===== src/rtl/hwpe_stream_merge_align.sv =====
// Per-lane alignment buffer ahead of the stream merge stage: each lane is queued in a
// small FIFO and one wide beat is presented only when every lane holds a word.
module hwpe_stream_merge_align #(
    parameter int unsigned NB_IN_STREAMS = 2,
    parameter int unsigned DATA_WIDTH_IN = 32,
    parameter int unsigned FIFO_DEPTH    = 4
) (
    input  logic                                       clk_i,
    input  logic                                       rst_i,
    input  logic                                       clear_i,
    input  logic [NB_IN_STREAMS*DATA_WIDTH_IN-1:0]     push_data_i,
    input  logic [NB_IN_STREAMS*DATA_WIDTH_IN/8-1:0]   push_strb_i,
    input  logic [NB_IN_STREAMS-1:0]                   push_valid_i,
    output logic [NB_IN_STREAMS-1:0]                   push_ready_o,
    output logic [NB_IN_STREAMS*DATA_WIDTH_IN-1:0]     pop_data_o,
    output logic [NB_IN_STREAMS*DATA_WIDTH_IN/8-1:0]   pop_strb_o,
    output logic                                       pop_valid_o,
    input  logic                                       pop_ready_i,
    output logic [NB_IN_STREAMS-1:0]                   lane_empty_o
);

    localparam int unsigned STRB_WIDTH = DATA_WIDTH_IN / 8;
    localparam int unsigned PTR_WIDTH  = (FIFO_DEPTH > 1) ? $clog2(FIFO_DEPTH) : 1;
    localparam int unsigned CNT_WIDTH  = PTR_WIDTH + 1;
    localparam logic [CNT_WIDTH-1:0] FULL_COUNT = CNT_WIDTH'(FIFO_DEPTH);

    logic [NB_IN_STREAMS-1:0] lane_valid;
    logic                     pop_fire;

    // Valid is a pure function of the occupancy counters, so it can never depend on ready.
    assign pop_valid_o = &lane_valid;
    assign pop_fire    = pop_valid_o & pop_ready_i;

    for (genvar i = 0; i < NB_IN_STREAMS; i++) begin : gen_lane
        logic [DATA_WIDTH_IN-1:0] data_mem [FIFO_DEPTH];
        logic [STRB_WIDTH-1:0]    strb_mem [FIFO_DEPTH];
        logic [PTR_WIDTH-1:0]     wptr;
        logic [PTR_WIDTH-1:0]     rptr;
        logic [CNT_WIDTH-1:0]     count;
        logic                     push_fire;

        // A full lane stays not-ready even while being popped: no same-cycle pass-through.
        assign push_ready_o[i] = (count != FULL_COUNT);
        assign lane_valid[i]   = (count != '0);
        assign lane_empty_o[i] = (count == '0);
        assign push_fire       = push_valid_i[i] & push_ready_o[i];

        always_ff @(posedge clk_i) begin
            if (push_fire) begin
                data_mem[wptr] <= push_data_i[i*DATA_WIDTH_IN +: DATA_WIDTH_IN];
                strb_mem[wptr] <= push_strb_i[i*STRB_WIDTH +: STRB_WIDTH];
            end
        end

        always_ff @(posedge clk_i) begin
            if (rst_i || clear_i) begin
                wptr  <= '0;
                rptr  <= '0;
                count <= '0;
            end else begin
                if (push_fire) begin
                    wptr <= wptr + 1'b1;
                end
                if (pop_fire) begin
                    rptr <= rptr + 1'b1;
                end
                case ({push_fire, pop_fire})
                    2'b10:   count <= count + 1'b1;
                    2'b01:   count <= count - 1'b1;
                    default: count <= count;
                endcase
            end
        end

        assign pop_data_o[i*DATA_WIDTH_IN +: DATA_WIDTH_IN] = data_mem[rptr];
        assign pop_strb_o[i*STRB_WIDTH +: STRB_WIDTH]       = strb_mem[rptr];
    end

endmodule


===== config.mk =====
export PLATFORM = asap7
export DESIGN_NAME = hwpe_stream_merge_align
export DESIGN_NICKNAME = d
export VERILOG_FILES = /design/src/rtl/hwpe_stream_merge_align.sv
export SDC_FILE = /design/constraint.sdc
export NUM_CORES = 1
export LEC_CHECK = 0
export BUFFER_PORTS_ARGS = -buffer_cell BUFx2_ASAP7_75t_R
export CORE_ASPECT_RATIO = 1.25
export CORE_UTILIZATION = 60
export CORNER = TC
export CTS_CLUSTER_DIAMETER = 10
export CTS_CLUSTER_SIZE = 28
export DETAILED_ROUTE_END_ITERATION = 12
export MAX_ROUTING_LAYER = M5
export PLACE_DENSITY = 0.82
export SYNTH_ARGS = -nofsm -noshare
export SYNTH_HDL_FRONTEND = slang
export SYNTH_SLANG_ARGS = --single-unit
export TNS_END_PERCENT = 50

===== constraint.sdc =====
# times in ps, capacitances in fF
create_clock -name clk_i -period 540 [get_ports clk_i]
set_input_delay 27 -clock clk_i [delete_from_list [all_inputs] [get_ports clk_i]]
set_output_delay 27 -clock clk_i [all_outputs]
set_load 1 [all_outputs]

===== asap7_excerpts/config.mk =====
# From asap7/config.mk (excerpt)
# A value set with ?= is a default, which the design's own settings replace.
export DONT_USE_CELLS          = *x1p*_ASAP7* *xp*_ASAP7*
export DONT_USE_CELLS          += SDF* ICG*
export MIN_ROUTING_LAYER       ?= M2
export MIN_CLK_ROUTING_LAYER   ?= M4
export MAX_ROUTING_LAYER       ?= M7

===== asap7_excerpts/tech.lef =====
# From asap7/lef/asap7_tech_1x_201209.lef (excerpt)
LAYER M1
  TYPE ROUTING ;
  DIRECTION VERTICAL ;
  PITCH 0.036 ;
  WIDTH 0.018 ;
END M1
LAYER M2
  TYPE ROUTING ;
  DIRECTION HORIZONTAL ;
  WIDTH 0.018 ;
  PITCH 0.045 0.036 ;
END M2
LAYER M3
  TYPE ROUTING ;
  DIRECTION VERTICAL ;
  PITCH 0.036 ;
  WIDTH 0.018 ;
END M3
LAYER M4
  TYPE ROUTING ;
  DIRECTION HORIZONTAL ;
  PITCH 0.048 ;
  WIDTH 0.024 ;
END M4
LAYER M5
  TYPE ROUTING ;
  DIRECTION VERTICAL ;
  PITCH 0.048 ;
  WIDTH 0.024 ;
END M5
LAYER M6
  TYPE ROUTING ;
  DIRECTION HORIZONTAL ;
  PITCH 0.064 ;
  WIDTH 0.032 ;
END M6
LAYER M7
  TYPE ROUTING ;
  DIRECTION VERTICAL ;
  PITCH 0.064 ;
  WIDTH 0.032 ;
  TYPE ROUTING ;
  DIRECTION VERTICAL ;
END M7
# From asap7/lef/asap7sc7p5t_28_R_1x_220121a.lef (excerpt)
SITE asap7sc7p5t
  CLASS CORE ;
  SIZE 0.054 BY 0.270 ;
END asap7sc7p5t

===== asap7_excerpts/setRC.tcl =====
# From asap7/setRC.tcl (excerpt)
# kohm/um and fF/um, for estimates until the routed wires are extracted.
set_layer_rc -layer M2 -resistance 4.62311E-02 -capacitance 1.84542E-01
set_layer_rc -layer M3 -resistance 3.63251E-02 -capacitance 1.53955E-01
set_layer_rc -layer M4 -resistance 2.03083E-02 -capacitance 1.89434E-01
set_layer_rc -layer M5 -resistance 1.93005E-02 -capacitance 1.71593E-01
set_layer_rc -layer M6 -resistance 1.18619E-02 -capacitance 1.76146E-01
set_layer_rc -layer M7 -resistance 1.25311E-02 -capacitance 1.47030E-01
set_wire_rc -signal -resistance 3.23151E-02 -capacitance 1.73323E-01
set_wire_rc -clock -resistance 5.13971E-02 -capacitance 1.44549E-01

===== asap7_excerpts/cells.lib =====
/* An excerpt, not the whole library; the values are those that the flow read. Cells: for some kinds
   of gate, the type with the most total area after synthesis (run 1). It also covers part of the
   worst setup path after layout (run 1). Delay tables are given for some arcs of that path, cut to
   the rows and columns near its slews and loads. Of an arc's conditions, only those that set its
   delay on the path are kept. Units and nominal conditions, the same in each file, are given once.
   Everything else is left out. */
/* asap7/lib/NLDM/asap7sc7p5t_AO_RVT_TT_nldm_211120.lib.gz */
library (asap7sc7p5t_AO_RVT_TT_nldm_211120) {
  delay_model : table_lookup;
  capacitive_load_unit (1,ff);
  leakage_power_unit : "1pW";
  time_unit : "1ps";
  voltage_unit : "1V";
  nom_temperature : 25;
  nom_voltage : 0.7;
  operating_conditions (PVT_0P7V_25C) {
    process : 1;
    temperature : 25;
    voltage : 0.7;
  }
  lu_table_template (delay_template_7x7_x1) {
    variable_1 : input_net_transition;
    variable_2 : total_output_net_capacitance;
  }
  cell (AO21x1_ASAP7_75t_R) {
    area : 0.08748;
    leakage_power () {
      value : 121.333;
    }
    pin (Y) {
      direction : output;
      function : "(A1 * A2) + (B)";
      max_capacitance : 46.08;
      timing () {
        related_pin : "B";
        timing_sense : positive_unate;
        timing_type : combinational;
        when : "(!A1 * A2)";
        cell_fall (delay_template_7x7_x1) {
          index_1 ("10, 20, 40");
          index_2 ("0.72, 1.44");
          values ( \
            "22.0584, 25.1099", \
            "24.6174, 27.6486", \
            "28.9417, 32.0751" \
          );
        }
      }
    }
    pin (A1) {
      direction : input;
      capacitance : 0.556025;
      rise_capacitance : 0.556025;
      fall_capacitance : 0.547479;
    }
    pin (A2) {
      direction : input;
      capacitance : 0.57002;
      rise_capacitance : 0.57002;
      fall_capacitance : 0.56961;
    }
    pin (B) {
      direction : input;
      capacitance : 0.570737;
      rise_capacitance : 0.56451;
      fall_capacitance : 0.570737;
    }
  }
}
/* asap7/lib/NLDM/asap7sc7p5t_INVBUF_RVT_TT_nldm_220122.lib.gz */
library (asap7sc7p5t_INVBUF_RVT_TT_nldm_211120) {
  lu_table_template (delay_template_7x7_x1) {
    variable_1 : input_net_transition;
    variable_2 : total_output_net_capacitance;
  }
  cell (BUFx10_ASAP7_75t_R) {
    area : 0.20412;
    pin (Y) {
      direction : output;
      function : "A";
      max_capacitance : 368.64;
      timing () {
        related_pin : "A";
        timing_sense : positive_unate;
        timing_type : combinational;
        cell_fall (delay_template_7x7_x1) {
          index_1 ("40, 80, 160");
          index_2 ("46.08, 92.16, 184.32");
          values ( \
            "50.4936, 66.3514, 97.2964", \
            "61.8474, 77.7196, 108.656", \
            "77.7016, 93.6286, 124.613" \
          );
        }
      }
    }
    pin (A) {
      direction : input;
      capacitance : 1.20694;
      rise_capacitance : 1.20694;
      fall_capacitance : 1.20673;
    }
  }
  cell (BUFx2_ASAP7_75t_R) {
    area : 0.0729;
    pin (Y) {
      direction : output;
      function : "A";
      max_capacitance : 92.16;
      timing () {
        related_pin : "A";
        timing_sense : positive_unate;
        timing_type : combinational;
        cell_fall (delay_template_7x7_x1) {
          index_1 ("5, 10, 20");
          index_2 ("1.44, 2.88");
          values ( \
            "18.469, 21.5177", \
            "20.1543, 23.2247", \
            "23.8343, 26.8191" \
          );
        }
      }
    }
    pin (A) {
      direction : input;
      capacitance : 0.534279;
      rise_capacitance : 0.534279;
      fall_capacitance : 0.53423;
    }
  }
}
/* asap7/lib/NLDM/asap7sc7p5t_OA_RVT_TT_nldm_211120.lib.gz */
library (asap7sc7p5t_OA_RVT_TT_nldm_211120) {
  lu_table_template (delay_template_7x7_x1) {
    variable_1 : input_net_transition;
    variable_2 : total_output_net_capacitance;
  }
  cell (OA211x2_ASAP7_75t_R) {
    area : 0.11664;
    pin (Y) {
      direction : output;
      function : "(A1 * B * C) + (A2 * B * C)";
      max_capacitance : 92.16;
      timing () {
        related_pin : "A2";
        timing_sense : positive_unate;
        timing_type : combinational;
        cell_fall (delay_template_7x7_x1) {
          index_1 ("160, 320");
          index_2 ("1.44, 2.88, 5.76");
          values ( \
            "68.507, 72.948, 79.8174", \
            "90.3945, 95.163, 102.684" \
          );
        }
      }
    }
    pin (A1) {
      direction : input;
      capacitance : 0.488092;
      rise_capacitance : 0.483123;
      fall_capacitance : 0.488092;
    }
    pin (A2) {
      direction : input;
      capacitance : 0.516908;
      rise_capacitance : 0.516651;
      fall_capacitance : 0.516908;
    }
    pin (B) {
      direction : input;
      capacitance : 0.393812;
      rise_capacitance : 0.393812;
      fall_capacitance : 0.387549;
    }
    pin (C) {
      direction : input;
      capacitance : 0.404454;
      rise_capacitance : 0.404454;
      fall_capacitance : 0.395856;
    }
  }
}
/* asap7/lib/NLDM/asap7sc7p5t_SEQ_RVT_TT_nldm_220123.lib */
library (asap7sc7p5t_SEQ_RVT_TT_nldm_220123) {
  lu_table_template (delay_template_7x7) {
    variable_1 : input_net_transition;
    variable_2 : total_output_net_capacitance;
  }
  cell (DFFHQNx1_ASAP7_75t_R) {
    area : 0.2916;
    leakage_power () {
      value : 229.737;
    }
    pin (QN) {
      direction : output;
      function : "IQN";
      max_capacitance : 46.08;
    }
    pin (CLK) {
      direction : input;
      capacitance : 0.474736;
      rise_capacitance : 0.474467;
      fall_capacitance : 0.474736;
    }
    pin (D) {
      direction : input;
      capacitance : 0.558822;
      rise_capacitance : 0.558822;
      fall_capacitance : 0.555706;
    }
    ff (IQN,IQNN) {
      clocked_on : "CLK";
      next_state : "!D";
    }
  }
  cell (DFFHQNx3_ASAP7_75t_R) {
    area : 0.32076;
    pin (QN) {
      direction : output;
      function : "IQN";
      max_capacitance : 92.16;
      timing () {
        related_pin : "CLK";
        timing_sense : non_unate;
        timing_type : rising_edge;
        cell_fall (delay_template_7x7) {
          index_1 ("10, 20, 40");
          index_2 ("23.04, 46.08");
          values ( \
            "109.699, 138.738", \
            "113.024, 142.064", \
            "118.714, 147.756" \
          );
        }
      }
    }
    pin (CLK) {
      direction : input;
      capacitance : 0.475262;
      rise_capacitance : 0.475262;
      fall_capacitance : 0.474992;
    }
    pin (D) {
      direction : input;
      capacitance : 0.55868;
      rise_capacitance : 0.55868;
      fall_capacitance : 0.555974;
    }
    ff (IQN,IQNN) {
      clocked_on : "CLK";
      next_state : "!D";
    }
  }
}
/* asap7/lib/NLDM/asap7sc7p5t_SIMPLE_RVT_TT_nldm_211120.lib.gz */
library (asap7sc7p5t_SIMPLE_RVT_TT_nldm_211120) {
  cell (AND3x1_ASAP7_75t_R) {
    area : 0.08748;
    leakage_power () {
      value : 100.76;
    }
    pin (Y) {
      direction : output;
      function : "(A * B * C)";
      max_capacitance : 46.08;
    }
    pin (A) {
      direction : input;
      capacitance : 0.589755;
      rise_capacitance : 0.589102;
      fall_capacitance : 0.589755;
    }
    pin (B) {
      direction : input;
      capacitance : 0.553015;
      rise_capacitance : 0.553015;
      fall_capacitance : 0.541101;
    }
    pin (C) {
      direction : input;
      capacitance : 0.55229;
      rise_capacitance : 0.55229;
      fall_capacitance : 0.539277;
    }
  }
  cell (NAND2x1_ASAP7_75t_R) {
    area : 0.08748;
    leakage_power () {
      value : 91.2355;
    }
    pin (Y) {
      direction : output;
      function : "(!A) + (!B)";
      max_capacitance : 46.08;
    }
    pin (A) {
      direction : input;
      capacitance : 0.990183;
      rise_capacitance : 0.990183;
      fall_capacitance : 0.953971;
    }
    pin (B) {
      direction : input;
      capacitance : 0.990331;
      rise_capacitance : 0.988843;
      fall_capacitance : 0.990331;
    }
  }
}

# After elaboration in Yosys (flattened, before gate mapping)
# Memory sizes are Yosys's and may differ from the RTL's. A register that Yosys moved wholly into a read port is not among the register bits.
# Index checks and enable logic that the tools add are counted.
dict set report totals {
  reg_bits 14
  latch_bits 0
  ram_bits 288
  mem_bits_ro 0
  output_inout_bits 77
  elab_cells 49
  n_memories 4
}
dict set report op_classes {
  n_addsub 8
  multipliers 0
  n_div 0
  order_cmp 0
  n_eq_ne 6
  n_shift 0
  mux 14
  bitwise 3
  n_reduce_logical 8
}
# name depth word_bits rd rd_ports_with_merged_regs wr line_no
set memory_table {}
lappend memory_table {{gen_lane[0].data_mem} 4 32 1 1 1 35} ;# logic [DATA_WIDTH_IN-1:0] data_mem [FIFO_DEPTH];
lappend memory_table {{gen_lane[1].data_mem} 4 32 1 1 1 35}
lappend memory_table {{gen_lane[0].strb_mem} 4 4 1 1 1 36} ;# logic [STRB_WIDTH-1:0] strb_mem [FIFO_DEPTH];
lappend memory_table {{gen_lane[1].strb_mem} 4 4 1 1 1 36}
# cell count
set ops {}
lappend ops {{2-bit 2-to-1 mux} 8}
lappend ops {{3-bit case mux with 2 select lines} 2}
lappend ops {{2-bit by 1-bit adder with 2-bit output, second input constant} 4}
lappend ops {{3-bit by 1-bit adder with 3-bit output, second input constant} 2}
lappend ops {{3-bit logical NOT} 2}
lappend ops {{3-bit != test, second input constant} 2}
lappend ops {{3-bit nonzero test} 2}
lappend ops {{3-bit by 1-bit subtractor with 3-bit output, second input constant} 2}
lappend ops {{2-bit by 1-bit == test with 1-bit output, second input constant} 2}
lappend ops {{2-bit == test, second input constant} 2}
lappend ops {{1-bit 2-to-1 mux} 4}
lappend ops {{2-bit nonzero test} 2}
lappend ops {{1-bit AND} 3}
lappend ops {{2-bit AND reduction} 1}
lappend ops {{1-bit logical OR} 1}

# Depth between registers and ports, before layout
# Gate-level depths: netlist (run 1).
dict set report logic_depth {
  ltp_word 5
  ltp_mapped 7
}

# Worst setup path after synthesis (run 1)
# Ideal clock, no wire load.
dict set report synth_timing {
  path_kind {register to register}
  from {reg gen_lane[1].count[1]}
  to {reg with a tool-made name}
  arrival_time_ps 235.3
  t_required_ps 522.8
  slack_ps 287.5
  path_stages_with_launch 6
  n_path_buf 1
  synth_period_minus_slack_ps 252.5
  path_cell_list {DFFHQNx1 > AO33x2 > BUFx6f > OR3x1 > XOR2x2 > AND2x4}
}
# element line_no
set synth_rtl {}
lappend synth_rtl {{start, declared} 39} ;# logic [CNT_WIDTH-1:0] count;
lappend synth_rtl {{start signal, assigned} 68} ;# 2'b10: count <= count + 1'b1;
lappend synth_rtl {{start signal, assigned} 69} ;# 2'b01: count <= count - 1'b1;
lappend synth_rtl {{start signal, assigned} 70} ;# default: count <= count;

# Cells and area after synthesis (run 1), for the excerpt's cell types
# cell_type count total_area_um2
set synth_cells_by_type {}
lappend synth_cells_by_type {DFFHQNx1 306 89.230}
lappend synth_cells_by_type {AO21x1 285 24.932}
lappend synth_cells_by_type {AND3x1 155 13.559}
lappend synth_cells_by_type {NAND2x1 150 13.122}
lappend synth_cells_by_type {OA211x2 80 9.331}
lappend synth_cells_by_type {BUFx2 83 6.051}
lappend synth_cells_by_type {{types not in the excerpt (24)} 567 53.684}
lappend synth_cells_by_type {total 1626 209.908}

# Worst setup path after layout (run 1), arc by arc
# Loads are pin plus wire capacitance. Wire resistance can move a delay away from a plain table lookup.
dict set report layout_launch {
  path_kind {register to output}
  launch_clock_arrival_ps 92.5
}
# cell_type arc edge_in_out wire_delay_in_ps in_slew_ps load_fF arc_delay_ps t_out_ps
set layout_path_arcs {}
lappend layout_path_arcs {DFFHQNx3 {CLK -> QN} {rise -> fall} 0.0 28.3 28.75 119.0 211.6}
lappend layout_path_arcs {BUFx10 {A -> Y} {fall -> fall} 3.6 99.2 72.71 58.6 273.7}
lappend layout_path_arcs {OA211x2 {A2 -> Y} {fall -> fall} 49.7 164.4 0.72 66.9 390.2}
lappend layout_path_arcs {AO21x1 {B -> Y} {fall -> fall} 0.1 16.7 0.93 24.6 414.9}
lappend layout_path_arcs {BUFx2 {A -> Y} {fall -> fall} 0.1 12.6 1.18 20.5 435.5}
dict set report layout_path_end {
  arrival_time_ps 435.6
  t_required_ps 513.0
  slack_ps 77.4
}

==> results of run 1 <==
[synth_stat cells (4+ instances only)]
master	instances
OA21x2	76
AOI21x1	145
BUFx6f	40
BUFx2	83
BUFx4f	6
OA211x2	80
NAND2x1	150
BUFx12f	4
OR3x1	8
NOR2x1	4
BUFx3	9
DFFHQNx1	306
AO21x2	79
AND3x1	155
AND2x4	6
INVx1	160
NAND2x2	6
OAI21x1	6
AO21x1	285
[logic make-up after synthesis]
kind of cell           after synthesis  share of synthesized area, %
AO/OA/AOI/OAI                      672                         32.32
XOR/XNOR                             2                        0.1528
buffers and inverters              302                         10.20
flip-flops                         306                         42.51
AND/OR/NAND/NOR                    344                         14.82
[power groups by stage]
stage / logic [mW] / clock network, mW / registers (mW)
after global routing: 0.424 / 0.311 / 0.882
after detailed placement: 0.344 / 0 / 0.906
after floorplan: 0.297 / 0 / 0.899
final: 0.405 / 0.294 / 0.876
after global placement: 0.339 / 0 / 0.903
after CTS: 0.402 / 0.294 / 0.876
[state kept, by name (all words and copies together) (netlist names), named ones only]
signal / cells
gen_lane.count: 6
gen_lane.data_mem: 256
gen_lane.wptr: 4
gen_lane.strb_mem: 32
gen_lane.rptr: 4
[stage by stage]
step	instances	hold WS [ps]	setup WS, ps	instance area (um^2)	power (mW)
2_1_floorplan	1626	35.20	287.5	209.9	1.196
3_3_place_gp	1809	56.81	198.0	213.4	1.243
3_5_place_dp	1809	56.49	193.6	213.4	1.249
4_1_cts	2125	0.6944	97.35	237.8	1.572
5_1_grt	2130	0.03172	73.00	238.1	1.617
6_report	2130	2.078	77.37	238.1	1.574
[routing by layer]
layer,vias up,share of wire [%],wire length [um]
M6,0,0,0
M5,0,2.1,89
M3,916,53,2233
M4,96,9.7,408
M7,-,0,0
M1,6208,-,-
M2,8501,35,1482
[layout make-up]
type	count	area (um^2)	share of cell area (%)
Sequential cell	306	89.35	37.52
Inverter	160	7.028	2.951
Multi-Input combinational cell	1018	99.26	41.68
Clock buffer	20	2.814	1.182
Timing Repair Buffer	472	35.18	14.77
Tap cell	154	4.491	1.886
[critical path, cell delays in order, from the launching register on]
cell      delay (ps)
DFFHQNx3         119
BUFx10            59
OA211x2           67
AO21x1            25
BUFx2             21
[worst paths after layout]
| path | slack, ps | end | cells after the start | startpoint |
|---|---|---|---|---|
| min reg2reg | 65 | gen_lane[0].data_mem[2][31] | 2 | gen_lane[0].data_mem[2][31] |
| min | 2 | gen_lane[0].data_mem[1][13] | 5 | push_data_i[13] |
| max | 77 | pop_data_o[40] | 4 | flip-flop |
| max reg2reg | 170 | gen_lane[1].data_mem[0][12] | 6 | gen_lane[1].count[0] |
==> reports/summary.txt, run 1 <==
CTS resizes: 0
Share of cells above drive strength 1: 38.21%
H-Tree Level Count: 1
Quantity of hold-fixing buffers added after cts: 296
Maximum VDD drop: 4859 uV
DRC viols: 0
Post-layout nets: 2050
# port buffers: 154
Clk buf depth: 3
Top post-synthesis cells by area: DFFHQNx1 (43%), AO21x1 (12%), AOI21x1 (8.1%)
M2 Use GR: 26.25%
P_leak: 204.2 nW
Worst-margin pin slew: 208.9 ps
Row Count: 77
Starting DRC count in detailed routing: 394
IO Count: 155
CTS clk-pin slew, worst paths: 34 ps
Ys async rst share: 0%
Busiest layer in global routing: M2
Largest net degree at the start of global routing: 84
Synth cell types: 30
Fin crit period: 462.6 ps
Final design utilization: 68.64%
GPL Wtd Cong: 0.5845
Fill cell count: 1675
Commonest non-fill, non-tap cell in the layout: BUFx2
DP HPWL: 2.383 mm
GR Util M4: 1.717%
Seq pwr share: 55.6%
CTS tree: built
Top-area cell type share of the netlist area: 42.51%
Synth area leader: DFFHQNx1
#FFs+latches synth: 306
Starting Density: 60.51%
Core Box Area: 346.9 um^2
CTS sink count: 306
Number of global-route vias before repair: 14650
Sw frac: 26.34%
Post-Syn Nets: 1704
HP Class: in2reg
YS warnings: 1
Die H: 22.91 um
Power share of the combinational group: 25.7%
Final Hold Vio Count: 0
Max Slew Vio Count: 0
Crit path arrival time: 436 ps
Outcome: completed
Power share of the clock group: 18.7%
Vias per cell: 7.381
Setup TNS Final: 0 ps
CP Data Required Time: 513 ps
Final setup vio count: 0
Mapped cell area: 209.9 um^2
Startpoint types: flip-flop
N_diodes: 0
Crit. End Element: primary output
DR vias: 15720
Setup CP Type: reg2out
Max_cap viols: 0
Area Overhead vs Synth: 13.44%
Period Utilization, post-route: 85.67%
Setup Fix Bufs, Post-CTS: 0
Cts bufs inserted: 14
WL/cell: 1.978 um
Cells after Synth: 1626
Total wire length: 4.213 mm
NetSw: 0.4147 mW
Synthesized area per cell: 0.1291 um^2
Main synth FF type: DFFHQNx1
Power Density: 6612 nW/um^2
Root Driver: BUFx4
Global-route wire length before repair: 6.772 mm
Worst-Skew Late Latency: 96 ps
Unrepaired setup endpoints after global routing: false
Fmax: 2162 MHz
Commonest non-fill, non-tap cells in the layout: BUFx2 (459), DFFHQNx1 (302), AO21x1 (285), INVx1 (158), AND3x1 (155)
Die width: 18.73 um
Drt pass-1 iters: 4
M3 Resource Use GR: 25.99%
Clk_skew: 7.820 ps
Cell internal pwr: 1.160 mW
Slew Limit Headroom: 34.73%
Die Area: 429.1 um^2
CP Max Fanout: 83
Global route overflow: 0
Post-synthesis sequential area ratio: 42.51%
Gr usage total: 15.14%
ANT nets after route: 0
(Power assumes the default switching activity.)
==> run 2, diff against run 1 <==
==> constraint.sdc (replaced) <==
# times in ps, capacitances in fF
create_clock -name clk_i -period 550 [get_ports clk_i]
set_input_delay 27.5 -clock clk_i [delete_from_list [all_inputs] [get_ports clk_i]]
set_output_delay 27.5 -clock clk_i [all_outputs]
set_load 1 [all_outputs]
==> run 2 against run 1 <==
  * Sequential cell count is the same
  * Register-to-register slack lost 48 ps
  * Largest cell class unchanged
  * Cell count shrank 0.33%
  * Combinational power shrank 2%
  * Clock skew shrank 2.7 ps
  * Wire length grew 0.38%
==> reports/summary.txt, run 2 (synthesized netlist as in run 1, its figures left out) <==
Outcome: completed
CP Data Required Time: 523 ps
ANT nets after route: 0
IO Count: 155
Starting Density: 60.51%
Gr usage total: 15.23%
Clk buf depth: 3
DRC viols: 0
NetSw: 0.4083 mW
Die width: 18.73 um
HP Class: in2reg
Global route overflow: 0
Post-layout nets: 2043
Fill cell count: 1659
Setup TNS Final: 0 ps
Power share of the clock group: 18.7%
Power Density: 6510 nW/um^2
N_diodes: 0
Die Area: 429.1 um^2
Worst-Skew Late Latency: 93 ps
Final std cells w/o fill: 2123
CP Max Fanout: 52
Period Utilization, post-route: 81.60%
Fin crit period: 448.8 ps
Worst hold stages: 5
CP max-delay cell: DFFHQNx3
CTS sink count: 306
CP max stage delay: 124 ps
Power share of the combinational group: 25.7%
Clk_skew: 5.161 ps
# port buffers: 154
Commonest non-fill, non-tap cell in the layout: BUFx2
Seq pwr share: 55.6%
Crit. End Element: primary output
Max reg flops: 256
Sw frac: 26.40%
Final design utilization: 68.48%
Cell internal pwr: 1.138 mW
M2 Use GR: 25.74%
Worst-path cell chain: BUFx6f -> OA211x2 -> AO21x1 -> BUFx2
H-Tree Level Count: 1
DP Cell Count: 1809
Largest registers: gen_lane.data_mem (256), gen_lane.strb_mem (32), gen_lane.count (6)
Final Hold Vio Count: 0
Slew Limit Headroom: 38.04%
DR vias: 15650
Top reg by flops: gen_lane.data_mem
Die H: 22.91 um
Total wire length: 4.229 mm
Setup CP Type: reg2out
Max Slew Vio Count: 0
Unrepaired setup endpoints after global routing: false
Core Box Area: 346.9 um^2
Commonest non-fill, non-tap cells in the layout: BUFx2 (452), DFFHQNx1 (302), AO21x1 (285), INVx1 (158), AND3x1 (155)
Worst r2r path cells: 6
CTS clk-pin slew, worst paths: 29 ps
Root Driver: BUFx4
Final setup vio count: 0
Area Overhead vs Synth: 13.17%
Maximum VDD drop: 4501 uV
DP HPWL: 2.397 mm
Starting DRC count in detailed routing: 392
Worst-margin pin slew: 198.3 ps
Largest net degree at the start of global routing: 75
Cts bufs inserted: 14
P_leak: 203.7 nW
Dpl ws: 166.2 ps
Crit path arrival time: 421 ps
Max_cap viols: 0
CTS resizes: 0
Row Count: 77
Number of global-route vias before repair: 14720
Startpoint types: flip-flop
Busiest layer in global routing: M3
M3 Resource Use GR: 26.58%
Drt pass-1 iters: 4
Fin Hold WS: 3.443 ps
GR Util M4: 2.169%
Global-route wire length before repair: 6.828 mm
Fmax: 2228 MHz
Vias per cell: 7.372
PnR worst setup slack: 101.2 ps
WL/cell: 1.992 um
Share of cells above drive strength 1: 37.99%
GPL Wtd Cong: 0.5750
CTS tree: built
[run 2: what timing repair did]
| item | CTS | global route |
|---|---|---|
| setup buffers | 0 | 0 |
| hold endpoints to repair | 296 | 0 |
| hold buffers | 294 | 0 |
[run 2: power groups by stage]
stage | logic [mW] | registers, mW | clock network [mW]
3_3_place_gp | 0.332 | 0.887 | 0
4_1_cts | 0.394 | 0.860 | 0.289
3_5_place_dp | 0.337 | 0.889 | 0
5_1_grt | 0.417 | 0.865 | 0.305
2_1_floorplan | 0.291 | 0.883 | 0
6_report | 0.398 | 0.860 | 0.289
[run 2: worst paths after layout]
path,from,end,slack [ps]
worst max-delay path,flip-flop,pop_data_o[18],101
worst min-delay path,push_valid_i[1],gen_lane[1].count[0],3
worst max register to register,gen_lane[0].count[0],gen_lane[0].data_mem[0][29],122
worst min register to register,gen_lane[0].data_mem[2][11],gen_lane[0].data_mem[2][11],65
[run 2: layout make-up]
| type | count | area [um^2] | share of cell area [%] |
|---|---|---|---|
| clock buffers | 20 | 2.814 | 1.185 |
| multi-input cells | 1018 | 99.26 | 41.78 |
| well taps | 154 | 4.491 | 1.890 |
| flip-flops and latches | 306 | 89.35 | 37.61 |
| repair buffers | 465 | 34.61 | 14.57 |
| inverters | 160 | 7.028 | 2.958 |
[run 2: per-stage QoR]
step | power, mW | cell area (um^2)
after global placement | 1.219 | 213.3
final | 1.546 | 237.6
after detailed placement | 1.226 | 213.3
after floorplan | 1.174 | 209.9
after global routing | 1.587 | 237.6
after CTS | 1.543 | 237.6
[run 2: worst max-delay path, delay by kind of cell, from the launching register on]
kind,cells,cell delay [ps]
AOI/OAI and AO/OA,2,80
buffers and inverters,2,83
DFF,1,124
[run 2: routing by layer]
metal / up-vias / wire length (um)
M4: 101 / 446
M7: - / 0
M6: 0 / 0
M5: 0 / 83
M1: 6194 / -
M3: 971 / 2261
M2: 8384 / 1437
==> run 3, diff against run 2 <==
--- a/config.mk
+++ b/config.mk
@@ -7,13 +7,13 @@
 export LEC_CHECK = 0
 export BUFFER_PORTS_ARGS = -buffer_cell BUFx2_ASAP7_75t_R
 export CORE_ASPECT_RATIO = 1.25
-export CORE_UTILIZATION = 60
+export CORE_UTILIZATION = 54
 export CORNER = TC
 export CTS_CLUSTER_DIAMETER = 10
 export CTS_CLUSTER_SIZE = 28
 export DETAILED_ROUTE_END_ITERATION = 12
 export MAX_ROUTING_LAYER = M5
-export PLACE_DENSITY = 0.82
+export PLACE_DENSITY = 0.78
 export SYNTH_ARGS = -nofsm -noshare
 export SYNTH_HDL_FRONTEND = slang
 export SYNTH_SLANG_ARGS = --single-unit
==> constraint.sdc (replaced) <==
# times in ps, capacitances in fF
create_clock -name clk_i -period 366 [get_ports clk_i]
set_input_delay 18.3 -clock clk_i [delete_from_list [all_inputs] [get_ports clk_i]]
set_output_delay 18.3 -clock clk_i [all_outputs]
set_load 1 [all_outputs]
==> run 3 against run 2 <==
  * Sequential power is 51% higher
  * Critical path type unchanged
  * Largest power group unchanged
  * Final area is 1.9% higher
  * Critical endpoint is now pop_data_o[51]
  * Power is 61% higher
  * Highest routed layer unchanged
  * Clock-buffer cell count is 2 lower
  * Clock skew is 5.2 ps higher
  * Hold slack worse by 0.88 ps
  * Wire length is 2.8% higher
  * Cell count is 1.1% higher
  * Non-clock buffer count is 14 higher
  * The run now ends with setup timing unresolved
  * Setup slack worse by 100 ps
  * Sequential share of layout area is 0.70 points lower
  * Clock power is 110% higher
==> reports/summary.txt, run 3 (synthesized netlist as in run 1, its figures left out) <==
Outcome: finished with violations
Failing checks: setup timing
WP buf/inv: 2
GR Util M4: 2.102%
Largest registers: gen_lane.data_mem (256), gen_lane.strb_mem (32), gen_lane.count (6)
P_leak: 211.9 nW
Drt pass-1 iters: 4
Number of global-route vias before repair: 14690
Startpoint types: flip-flop
Worst r2r path cells: 6
Power Density: 10310 nW/um^2
Final std cells w/o fill: 2146
Setup TNS Final: -4.470 ps
WL/cell: 2.025 um
Busiest layer in global routing: M3
IO Count: 155
Worst-margin pin slew: 200.1 ps
Commonest non-fill, non-tap cell in the layout: BUFx2
ANT nets after route: 0
Power Total: 2.496 mW
Final design utilization: 62.88%
Clk buf depth: 3
HP Class: in2reg
Fin Hold WS: 2.559 ps
Crit. End Element: primary output
Worst hold stages: 4
H-Tree Level Count: 1
Starting DRC count in detailed routing: 260
Max_cap viols: 0
Worst-Skew Late Latency: 86 ps
N_diodes: 0
CP Max Fanout: 88
Top Family by Delay on Critical Path: compound AO/OA/AOI/OAI gates
Slew Limit Headroom: 37.48%
Gr usage total: 14.15%
Dpl ws: 54.35 ps
Fin crit period: 369.3 ps
Root Driver: BUFx8
Vias per cell: 7.242
Largest net degree at the start of global routing: 89
Dpl cell area: 215.1 um^2
Post-layout nets: 2058
Max reg flops: 256
Post-route cell area: 242.1 um^2
Commonest non-fill, non-tap cells in the layout: BUFx2 (450), DFFHQNx1 (302), AO21x1 (285), INVx1 (158), AND3x1 (155)
Maximum VDD drop: 4210 uV
DR vias: 15540
DP Cell Count: 1831
WP depth: 4
R2r startpoint: gen_lane[1].count[1]
Max Slew Vio Count: 0
Worst-path cell chain: BUFx10 -> OA211x2 -> AO21x1 -> BUFx2
Hold Crit Start: push_valid_i[1]
Clk_skew: 10.33 ps
Total wire length: 4.346 mm
Core Box Area: 385.0 um^2
Final Hold Vio Count: 0
DP HPWL: 2.484 mm
CTS tree: built
Area Overhead vs Synth: 15.32%
Row Count: 81
PnR worst setup slack: -3.307 ps
Die Area: 472.1 um^2
Share of cells above drive strength 1: 38.46%
Period Utilization, post-route: 100.9%
CTS sink count: 306
Global-route wire length before repair: 6.951 mm
GPL Wtd Cong: 0.5895
M2 Use GR: 23.63%
CP max-delay cell: DFFHQNx3
Top reg by flops: gen_lane.data_mem
Starting Density: 54.52%
CP Data Required Time: 348 ps
Die H: 24.04 um
M3 Resource Use GR: 24.84%
Die width: 19.63 um
Unrepaired setup endpoints after global routing: false
# port buffers: 154
Fmax: 2708 MHz
CTS clk-pin slew, worst paths: 25 ps
Final setup vio count: 2
Global route overflow: 0
Crit path arrival time: 351 ps
DRC viols: 0
CP max stage delay: 74 ps
Cts bufs inserted: 15
Setup CP Type: reg2out
-- run 3: cell count changes in the layout (fill, tap and decap cells not counted) --
cell	before	now
BUFx16f	0	12
BUFx8	12	3
BUFx3	9	17
BUFx6f	8	13
BUFx4	3	0
BUFx2	452	450
BUFx10	0	1
BUFx4f	1	0
BUFx5	0	1
CKINVDCx8	0	1
CKINVDCx9p33	0	1
INVx5	0	1
-- run 3: area by class of cell --
class	instances	area [um^2]
fill	1892	142.9
multi-input combinational	1018	99.26
sequential	306	89.35
timing repair buffer	479	36.29
inverter	160	7.028
tap	162	4.724
clock buffer	18	4.593
clock inverter	3	0.8311
-- run 3: worst min-delay path, stage by stage --
cell and delay [ps]:
BUFx2 15, BUFx2 27, AND4x1 20, OA21x2 22
-- run 3: path summary, 6_finish.rpt --
| kind | endpoint | slack [ps] |
|---|---|---|
| max | pop_data_o[51] | -3 |
| min | gen_lane[1].count[2] | 3 |
| max reg2reg | gen_lane[1].data_mem[1][17] | 42 |
| min reg2reg | flip-flop | 60 |
-- run 3: metal layers --
layer  part of all wire (%)  routed length [um]
M7                        0                   0
M4                      9.4                 407
M2                       35                1532
M5                      1.8                  79
M3                       54                2326
M6                        0                   0
-- run 3: report_power, final --
group          leakage (nW)  internal (mW)  switching [mW]
clock network          7.64          0.271           0.329
registers              69.5           1.20          0.0936
logic                   135          0.368           0.230
-- run 3: what timing repair did --
item | CTS | global route
endpoints found under the hold margin | 296 | 0
gates resized for setup | 1 | 2
endpoints found under the setup margin | 1 | 44
pin swaps | 0 | 8
hold buffers | 293 | 0
setup buffers | 0 | 1
